==> src/rtl/retro_sram_pkg.sv <==
// Shared types and width helpers for the retro SRAM arbiter.
// Holds the sequencer state enum and index/counter width functions.
package retro_sram_pkg;

    typedef enum logic [1:0] {
        IDLE,
        ACCESS,
        DONE
    } sram_arb_state_t;

    // Width of a requester index; never narrower than one bit.
    function automatic int rr_idx_width(input int n);
        return (n > 1) ? $clog2(n) : 1;
    endfunction

    // Width of a counter that must hold 0..ws.
    function automatic int cnt_width(input int ws);
        return (ws > 0) ? $clog2(ws + 1) : 1;
    endfunction

endpackage

==> src/rtl/retro_rr_picker.sv <==
// Combinational round-robin picker: searches from last_i+1 upward.
// Ports: req_i request vector, last_i previous winner, grant_o one-hot, idx_o index.
module retro_rr_picker
    import retro_sram_pkg::*;
#(
    parameter  int N  = 4,
    localparam int IW = rr_idx_width(N)
) (
    input  logic [N-1:0]  req_i,
    input  logic [IW-1:0] last_i,
    output logic [N-1:0]  grant_o,
    output logic [IW-1:0] idx_o
);

    int   p;
    logic hit;

    // Walk N positions starting after last_i; the modulo keeps
    // non-power-of-two port counts wrapping back to port 0.
    always_comb begin
        grant_o = '0;
        idx_o   = '0;
        hit     = 1'b0;
        p       = 0;
        for (int k = 1; k <= N; k++) begin
            p = (int'(last_i) + k) % N;
            if (!hit && req_i[p[IW-1:0]]) begin
                hit                 = 1'b1;
                grant_o[p[IW-1:0]]  = 1'b1;
                idx_o               = p[IW-1:0];
            end
        end
    end

endmodule

==> src/rtl/retro_sram_arbiter.sv <==
// Round-robin arbiter and access sequencer sharing one async SRAM.
// Ports: per-requester Access/Write/Address/Din in, Dout/Ready/DataReady out;
// Sram* pins to the device, all outputs registered.
module retro_sram_arbiter
    import retro_sram_pkg::*;
#(
    parameter int Requesters      = 4,
    parameter int AddressBusWidth = 16,
    parameter int DataBusWidth    = 8,
    parameter int WaitStates      = 1
) (
    input  logic                                         Clk_i,
    input  logic                                         Reset_n_i,
    input  logic [Requesters-1:0]                        Access_i,
    input  logic [Requesters-1:0]                        Write_i,
    input  logic [Requesters-1:0][AddressBusWidth-1:0]   Address_i,
    input  logic [Requesters-1:0][DataBusWidth-1:0]      Din_i,
    output logic [Requesters-1:0][DataBusWidth-1:0]      Dout_o,
    output logic [Requesters-1:0]                        Ready_o,
    output logic [Requesters-1:0]                        DataReady_o,
    output logic [AddressBusWidth-1:0]                   SramAddress_o,
    output logic                                         SramEnable_o,
    output logic                                         SramWrite_o,
    output logic [DataBusWidth-1:0]                      SramDout_o,
    input  logic [DataBusWidth-1:0]                      SramDin_i
);

    localparam int IW = rr_idx_width(Requesters);
    localparam int CW = cnt_width(WaitStates);

    // Last starts at the top port so port 0 has first priority.
    localparam logic [IW-1:0] LastInit = IW'(Requesters - 1);
    localparam logic [CW-1:0] CntInit  = CW'(WaitStates);
    localparam logic [CW-1:0] CntOne   = CW'(1);

    sram_arb_state_t state_q;

    logic [IW-1:0]   win_q;
    logic [IW-1:0]   last_q;
    logic [CW-1:0]   cnt_q;

    logic [AddressBusWidth-1:0] addr_q;
    logic [DataBusWidth-1:0]    sdo_q;
    logic                       en_q;
    logic                       swr_q;

    logic [Requesters-1:0][DataBusWidth-1:0] dout_q;
    logic [Requesters-1:0]                   ready_q;
    logic [Requesters-1:0]                   drdy_q;

    logic [Requesters-1:0] grant_oh;
    logic [IW-1:0]         grant_idx;

    retro_rr_picker #(
        .N (Requesters)
    ) u_picker (
        .req_i   (Access_i),
        .last_i  (last_q),
        .grant_o (grant_oh),
        .idx_o   (grant_idx)
    );

    always_ff @(posedge Clk_i or negedge Reset_n_i) begin
        if (!Reset_n_i) begin
            state_q <= IDLE;
            win_q   <= '0;
            last_q  <= LastInit;
            cnt_q   <= '0;
            addr_q  <= '0;
            sdo_q   <= '0;
            en_q    <= 1'b0;
            swr_q   <= 1'b0;
            dout_q  <= '0;
            ready_q <= '1;
            drdy_q  <= '0;
        end else begin
            unique case (state_q)
                IDLE: begin
                    if (|Access_i) begin
                        win_q   <= grant_idx;
                        addr_q  <= Address_i[grant_idx];
                        sdo_q   <= Din_i[grant_idx];
                        swr_q   <= Write_i[grant_idx];
                        en_q    <= 1'b1;
                        cnt_q   <= CntInit;
                        ready_q <= ~grant_oh;
                        state_q <= ACCESS;
                    end
                end
                ACCESS: begin
                    if (cnt_q == '0) begin
                        // swr_q still holds the latched direction here.
                        if (!swr_q) begin
                            dout_q[win_q] <= SramDin_i;
                        end
                        en_q          <= 1'b0;
                        swr_q         <= 1'b0;
                        drdy_q[win_q] <= 1'b1;
                        state_q       <= DONE;
                    end else begin
                        cnt_q <= cnt_q - CntOne;
                    end
                end
                DONE: begin
                    // Address and data stay put to give the device hold time.
                    drdy_q  <= '0;
                    ready_q <= '1;
                    last_q  <= win_q;
                    state_q <= IDLE;
                end
                default: begin
                    state_q <= IDLE;
                end
            endcase
        end
    end

    assign Dout_o        = dout_q;
    assign Ready_o       = ready_q;
    assign DataReady_o   = drdy_q;
    assign SramAddress_o = addr_q;
    assign SramEnable_o  = en_q;
    assign SramWrite_o   = swr_q;
    assign SramDout_o    = sdo_q;

endmodule

==> config.mk <==
export PLATFORM = ihp-sg13g2
export DESIGN_NAME = retro_sram_arbiter
export DESIGN_NICKNAME = d
export VERILOG_FILES = /design/src/rtl/retro_sram_pkg.sv /design/src/rtl/retro_rr_picker.sv /design/src/rtl/retro_sram_arbiter.sv
export SDC_FILE = /design/constraint.sdc
export NUM_CORES = 1
export LEC_CHECK = 0
export BUFFER_PORTS_ARGS = -buffer_cell sg13g2_buf_2
export CAP_MARGIN = 5
export CORE_MARGIN = 20
export CORE_UTILIZATION = 49
export CTS_CLUSTER_SIZE = 6
export DETAILED_ROUTE_END_ITERATION = 8
export HOLD_SLACK_MARGIN = 0.12
export PLACE_DENSITY = 0.83
export SYNTH_ARGS = -nofsm -noshare
export SYNTH_HDL_FRONTEND = slang
export SYNTH_HIERARCHICAL = 1
export SYNTH_SLANG_ARGS = --single-unit
==> constraint.sdc <==
create_clock -name Clk_i -period 1.8 [get_ports Clk_i]
set_clock_uncertainty 0.05 [all_clocks]
set_input_delay 0.54 -clock Clk_i [delete_from_list [all_inputs] [get_ports Clk_i]]
set_output_delay 0.54 -clock Clk_i [all_outputs]
set_load 0.03 [all_outputs]
==> results by group, run 1 <==
Run status
  • Status: finished, violations left
  • Violated checks: fanout limit

Place
  • RD Place Congestion: 0.6662
  • HPWL after DPL: 13070 µm
  • Number of port buffers: 179
  • Cell Area, Placed: 8386 µm²
  • Dpl cells: 460

Die
  • Initial cell density of the core: 51.78%
  • Die height: 155.5 µm
  • Row cnt: 29
  • Die Area: 24190 µm²
  • Core area: 12630 µm²
  • Tapcell Cnt: 0
  • Die Wd: 155.5 µm
  • Num ports: 180

STA
  • Slew headroom: 89.33%
  • Final worst-path cycle share: 80.81%
  • Worst Hold Slack: 0.2341 ns
  • Max-slew violations: 0
  • Highest clock rate: 0.6875 GHz
  • Final hold violation count: 0
  • TNS Setup: 0 ns
  • RSZ-0062 raised after global routing: no
  • Min cycle time layout: 1.455 ns
  • Max-fanout violation count: 1
  • Measured slew at the worst slew-check pin: 0.2676 ns
  • Setup Viol. Count Final: 0

Setup path
  • Critical Path RT: 1.96 ns
  • Crit path launch type: flop
  • Worst path arrival time: 1.62 ns
  • Reg2Reg Depth: 8
  • Crit path cell chain: inv_1, buf_1, nand2_1, a221oi_1, buf_4, buf_2, mux4_1, mux2_1
  • Largest fanout on the critical path: 8
  • Delay of the slowest critical-path stage: 0.18 ns
  • Worst setup EP type: flop
  • Slowest-stage cell, CP: dfrbpq_1
  • Critical path class: reg -> reg

Routing
  • Wire per inst: 32.17 µm
  • First-pass iteration count of the detailed router: 4
  • DRC Markers: 0
  • WL final: 15570 µm
  • Vias: 2823
  • Initial DRC Count: 133
  • Routed Antenna Nets: 0
  • Via-per-instance ratio: 5.833

Synth
  • Synth warn: 4
  • Post-Syn Area: 6539 µm²
  • Synth Area per Inst: 25.35 µm²
  • Sequential-to-total area share from yosys stat: 54.69%
  • Cell type with the largest total area after synthesis: dfrbpq_1
  • Syn_nets: 372
  • Post-synthesis cell type count: 24
  • Mapped Cells: 258
  • Yosys reg bits: 73
  • Yosys top cell area share: 54.69%
  • Ranking of synthesized cells by area: dfrbpq_1 55%, mux2_1 16%, mux4_1 15%

Clock tree
  • Clock tree root driver cell: buf_4
  • CTS Buffer Depth: 2
  • # Post-CTS Setup Buffers: 0
  • # hold bufs at CTS: 0
  • Post-CTS Resized: 0
  • Later-pin clock latency in the skew report: 0.33 ns
  • TritonCTS Buffers: 17
  • CTS tree: done
  • Max H-tree Level: 4
  • Worst-path clk slew: 0.03 ns
  • CTS Sinks: 73

Power
  • Worst IR drop on VDD: 0.01179 V
  • Pwr/cell area: 897.5 nW/µm²
  • Leakage: 310.0 nW
  • Total power: 7.913 mW

Global routing
  • Initial antenna violation count: 0
  • Largest net degree at the start of global routing: 17
  • Vias in the first global route: 3145
  • Global route overflow: 0
  • First-pass GRT wire length: 23250 µm
  • GRT Total Usage: 8.889%

Cells and area
  • Post-route insts no fill: 484
  • Design area: 8816 µm²
  • Synth-to-Final Area Change: 34.82%
  • Ant. Diodes: 0
  • Share of layout cells above drive strength 1: 43.80%
  • Final net count: 593

Flow run
  • Max-Cap Viols: 0

Worst hold path
  • Worst hold-check path type: reg -> reg
  • Hold Path Depth: 2
Yosys cell counts:
cell type and number:
nand2_1 9, buf_8 1, nand3_1 6, nor2_1 7
a21o_1 2, o21ai_1 20, nand2b_1 7, dfrbpq_1 73
a21oi_1 6, nor3_1 1, nor4_1 1, and2_1 2
nor4_2 4, mux4_1 25, buf_1 6, inv_1 14
or4_1 1, a22oi_1 1, or2_1 2, buf_4 5
buf_2 3, a221oi_1 1, mux2_1 59, nor2b_1 2
power by group:
part / internal [mW] / switching [mW]
clock: 0.680 / 0.428
combinational: 1.62 / 1.59
sequential: 3.30 / 0.288
cells by family after synthesis:
logic type | count (synthesis) | share of synthesized area [%]
multiplexers | 84 | 30.94
flip-flops | 73 | 54.69
AND/OR/NAND/NOR | 42 | 6.271
AO/OA/AOI/OAI | 30 | 4.383
buffers and inverters | 29 | 3.718
metrics by stage:
step                      utilization, %  setup WS [ns]
after floorplan                        -        0.09896
after global placement             66.35        0.06734
after detailed placement           66.41        0.05542
after CTS                          69.81         0.3441
after global routing               69.81         0.2335
final                              69.81         0.3455
routing by layer:
layer   track usage (%)  up-vias  wire, µm
Metal1                -     1487         -
Metal3            15.50       36      7772
Metal4          0.03828        0       227
Metal5                0        -         0
Metal2            20.57     1300      7568
cells in the final DEF, fill, tap and decap left out, drive strengths merged:
cell,n
inv,21
nor4,5
nor3,1
nor2,7
o21ai,20
or2,2
mux4,25
a21o,2
nand3,6
nand2b,7
a221oi,1
nand2,9
a22oi,1
or4,1
mux2,59
nor2b,2
buf,234
a21oi,6
dfrbpq,73
and2,2
final timing paths:
| check | endpoint | slack, ns | from |
|---|---|---|---|
| worst max-delay path | SramAddress_o[10] | 0.35 | last_q[1] |
| worst min-delay path | DataReady_o[1] | 0.23 | DataReady_o[1] |
| worst max register to register | SramAddress_o[10] | 0.35 | last_q[1] |
| worst min register to register | DataReady_o[1] | 0.23 | DataReady_o[1] |
| max in group asynchronous | SramAddress_o[9] | 0.73 | Reset_n_i |
| min in group asynchronous | Dout_o[23] | 0.43 | Reset_n_i |
sequential cells by signal, indices dropped and copies added, names as in the netlist:
| name | cells |
|---|---|
| Dout_o | 32 |
| SramAddress_o | 16 |
| SramDout_o | 8 |
| DataReady_o | 4 |
| Ready_o | 4 |
| last_q | 2 |
| state_q | 2 |
| win_q | 2 |
| SramEnable_o | 1 |
| SramWrite_o | 1 |
| cnt_q | 1 |
critical path, delay by kind of cell (launching register included):
family | cells | cell delay, ns
AO/OA/AOI/OAI | 1 | 0.16
flip-flops | 1 | 0.18
buffers and inverters | 4 | 0.57
multiplexers | 2 | 0.27
AND/OR/NAND/NOR | 1 | 0.10
cell type report:
class / count / area, µm²
clock buffers: 17 / 391.9
clock inverters: 7 / 38.10
fillers: 560 / 3812
inverters: 14 / 76.20
multi-input cells: 156 / 2720
flip-flops and latches: 73 / 3576
repair buffers: 217 / 2014
Note: power is estimated with default switching activity, not from simulation.
==> run 2, diff against run 1 <==
- clock period: 1.8 -> 1.4 ns (I/O delays scaled with it)
==> results by group, run 2 (synthesized netlist as in run 1, its figures left out) <==
Run status
  • Status: finished, violations left
  • Violated checks: fanout limit

Clock tree
  • Max H-tree Level: 4
  • CTS Sinks: 73
  • CTS Buffer Depth: 2
  • CTS tree: done
  • TritonCTS Buffers: 17
  • Clock tree root driver cell: buf_4
  • Worst-path clk slew: 0.03 ns
  • Later-pin clock latency in the skew report: 0.33 ns

Die
  • Die Area: 24190 µm²
  • Num ports: 180
  • Core area: 12630 µm²
  • Tapcell Cnt: 0
  • Die height: 155.5 µm
  • Row cnt: 29
  • Initial cell density of the core: 51.78%
  • Die Wd: 155.5 µm

Cells and area
  • Most common cell after layout, fill and taps aside: buf_2
  • Most frequent cells in the layout: 194 x buf_2, 72 x dfrbpq_1, 59 x mux2_1
  • Synth-to-Final Area Change: 39.98%
  • Final net count: 608
  • Share of layout cells above drive strength 1: 47.09%
  • Ant. Diodes: 0
  • Max FFs per register: 32

STA
  • Final hold violation count: 0
  • Fin worst setup slack: 0.08484 ns
  • Measured slew at the worst slew-check pin: 0.2390 ns
  • TNS Setup: 0 ns
  • Worst Hold Slack: 0.2300 ns
  • Highest clock rate: 0.7604 GHz
  • Slew headroom: 90.47%
  • Setup Viol. Count Final: 0
  • Max-slew violations: 0
  • Min cycle time layout: 1.315 ns
  • Max-fanout violation count: 1
  • Final worst-path cycle share: 93.94%
  • RSZ-0062 raised after global routing: no

Power
  • Worst IR drop on VDD: 0.01169 V
  • Pwr/cell area: 1157 nW/µm²
  • Leakage: 300.4 nW

Setup path
  • Most Frequent Cell on Critical Path: buf_8
  • Reg-to-Reg Start: last_q[1]
  • Crit path launch type: flop
  • Worst setup EP type: flop
  • Critical Path RT: 1.56 ns
  • Reg2Reg Depth: 9
  • Slowest-stage cell, CP: mux4_1
  • R2R Setup Slk: 0.08 ns
  • Delay of the slowest critical-path stage: 0.23 ns
  • Crit path cell chain: inv_4, buf_2, inv_1, a22oi_1, o21ai_1, buf_8, buf_8, mux4_1, mux2_1
  • Largest fanout on the critical path: 8
  • Critical path class: reg -> reg
  • Reg2reg end: SramDout_o[3]
  • Worst path arrival time: 1.48 ns

Global routing
  • Vias in the first global route: 3152
  • Initial antenna violation count: 0
  • Largest net degree at the start of global routing: 17
  • First-pass GRT wire length: 23220 µm
  • Global route overflow: 0
  • GRT Total Usage: 8.914%

Worst hold path
  • Worst hold-check path type: reg -> reg
  • Source of the worst hold timing path: DataReady_o[1]
  • Hold Path Depth: 2
  • Hold EP: DataReady_o[1]

Routing
  • Initial DRC Count: 93
  • Wire per inst: 31.76 µm
  • Via-per-instance ratio: 5.615
  • Vias: 2802
  • First-pass iteration count of the detailed router: 4
  • DRC Markers: 0
  • Routed Antenna Nets: 0
  • WL final: 15850 µm

Place
  • Placement Setup Slack: -0.1841 ns
  • Number of port buffers: 179
  • RD Place Congestion: 0.6615
  • HPWL after DPL: 13320 µm

Flow run
  • Max-Cap Viols: 0
[run 2: changes by cell type in the layout (fill, tap and decap cells not counted)]
cell / previous run / this run
inv_4: 0 / 2
dfrbpq_1: 73 / 72
buf_4: 2 / 4
buf_2: 184 / 194
nor2b_1: 2 / 1
nor2b_2: 0 / 1
buf_1: 26 / 22
buf_8: 22 / 26
inv_1: 21 / 19
buf_16: 0 / 3
dfrbpq_2: 0 / 1
[run 2: layout make-up]
class	count	area, µm²
flip-flops and latches	73	3578
clock buffers	17	391.9
multi-input cells	156	2723
inverters	14	87.09
fillers	527	3475
repair buffers	232	2335
clock inverters	7	38.10
[run 2: stage by stage]
step                power (mW)  cells  area [µm²]  util, %
floorplan                7.600    258        6641        -
global placement         9.087    474        8700    68.89
detailed placement       9.213    474        8700    68.89
CTS                      10.63    498        9130    72.30
global route             11.05    499        9154    72.49
finish                   10.59    499        9154    72.49
[run 2: worst max path at each step]
stage	from	endpoint	cells past startpoint
after floorplan	Access_i[0]	SramAddress_o[0]	7
after global placement	Access_i[3]	SramAddress_o[2]	8
after detailed placement	Access_i[0]	SramAddress_o[3]	8
after CTS	last_q[1]	SramDout_o[3]	8
after global routing	last_q[1]	SramDout_o[3]	9
final	last_q[1]	SramDout_o[3]	9
[run 2: repair_timing]
| action | in CTS | in global routing |
|---|---|---|
| resized for setup | 0 | 6 |
| setup buffers | 0 | 1 |
| setup endpoints to repair | 0 | 24 |
| hold buffers | 0 | 0 |
| hold endpoints to repair | 0 | 0 |
[run 2: power breakdown]
| group | switching (mW) | internal [mW] |
|---|---|---|
| sequential | 0.394 | 4.25 |
| combinational | 2.11 | 2.42 |
| clock | 0.545 | 0.875 |
| total | 3.04 | 7.54 |
[run 2: worst max-delay path: cells and delay by family, from the launching register on]
| kind | cells | cell delay (ns) |
|---|---|---|
| flip-flops | 1 | 0.21 |
| AO/OA/AOI/OAI | 2 | 0.14 |
| multiplexers | 2 | 0.34 |
| buffers and inverters | 5 | 0.45 |
[run 2: layer usage]
layer	up-vias	GRT usage, %	routed length (µm)
Metal5	-	0	0
Metal4	0	0.05742	174
Metal3	40	15.23	7563
Metal2	1244	21.03	8111
Metal1	1518	-	-
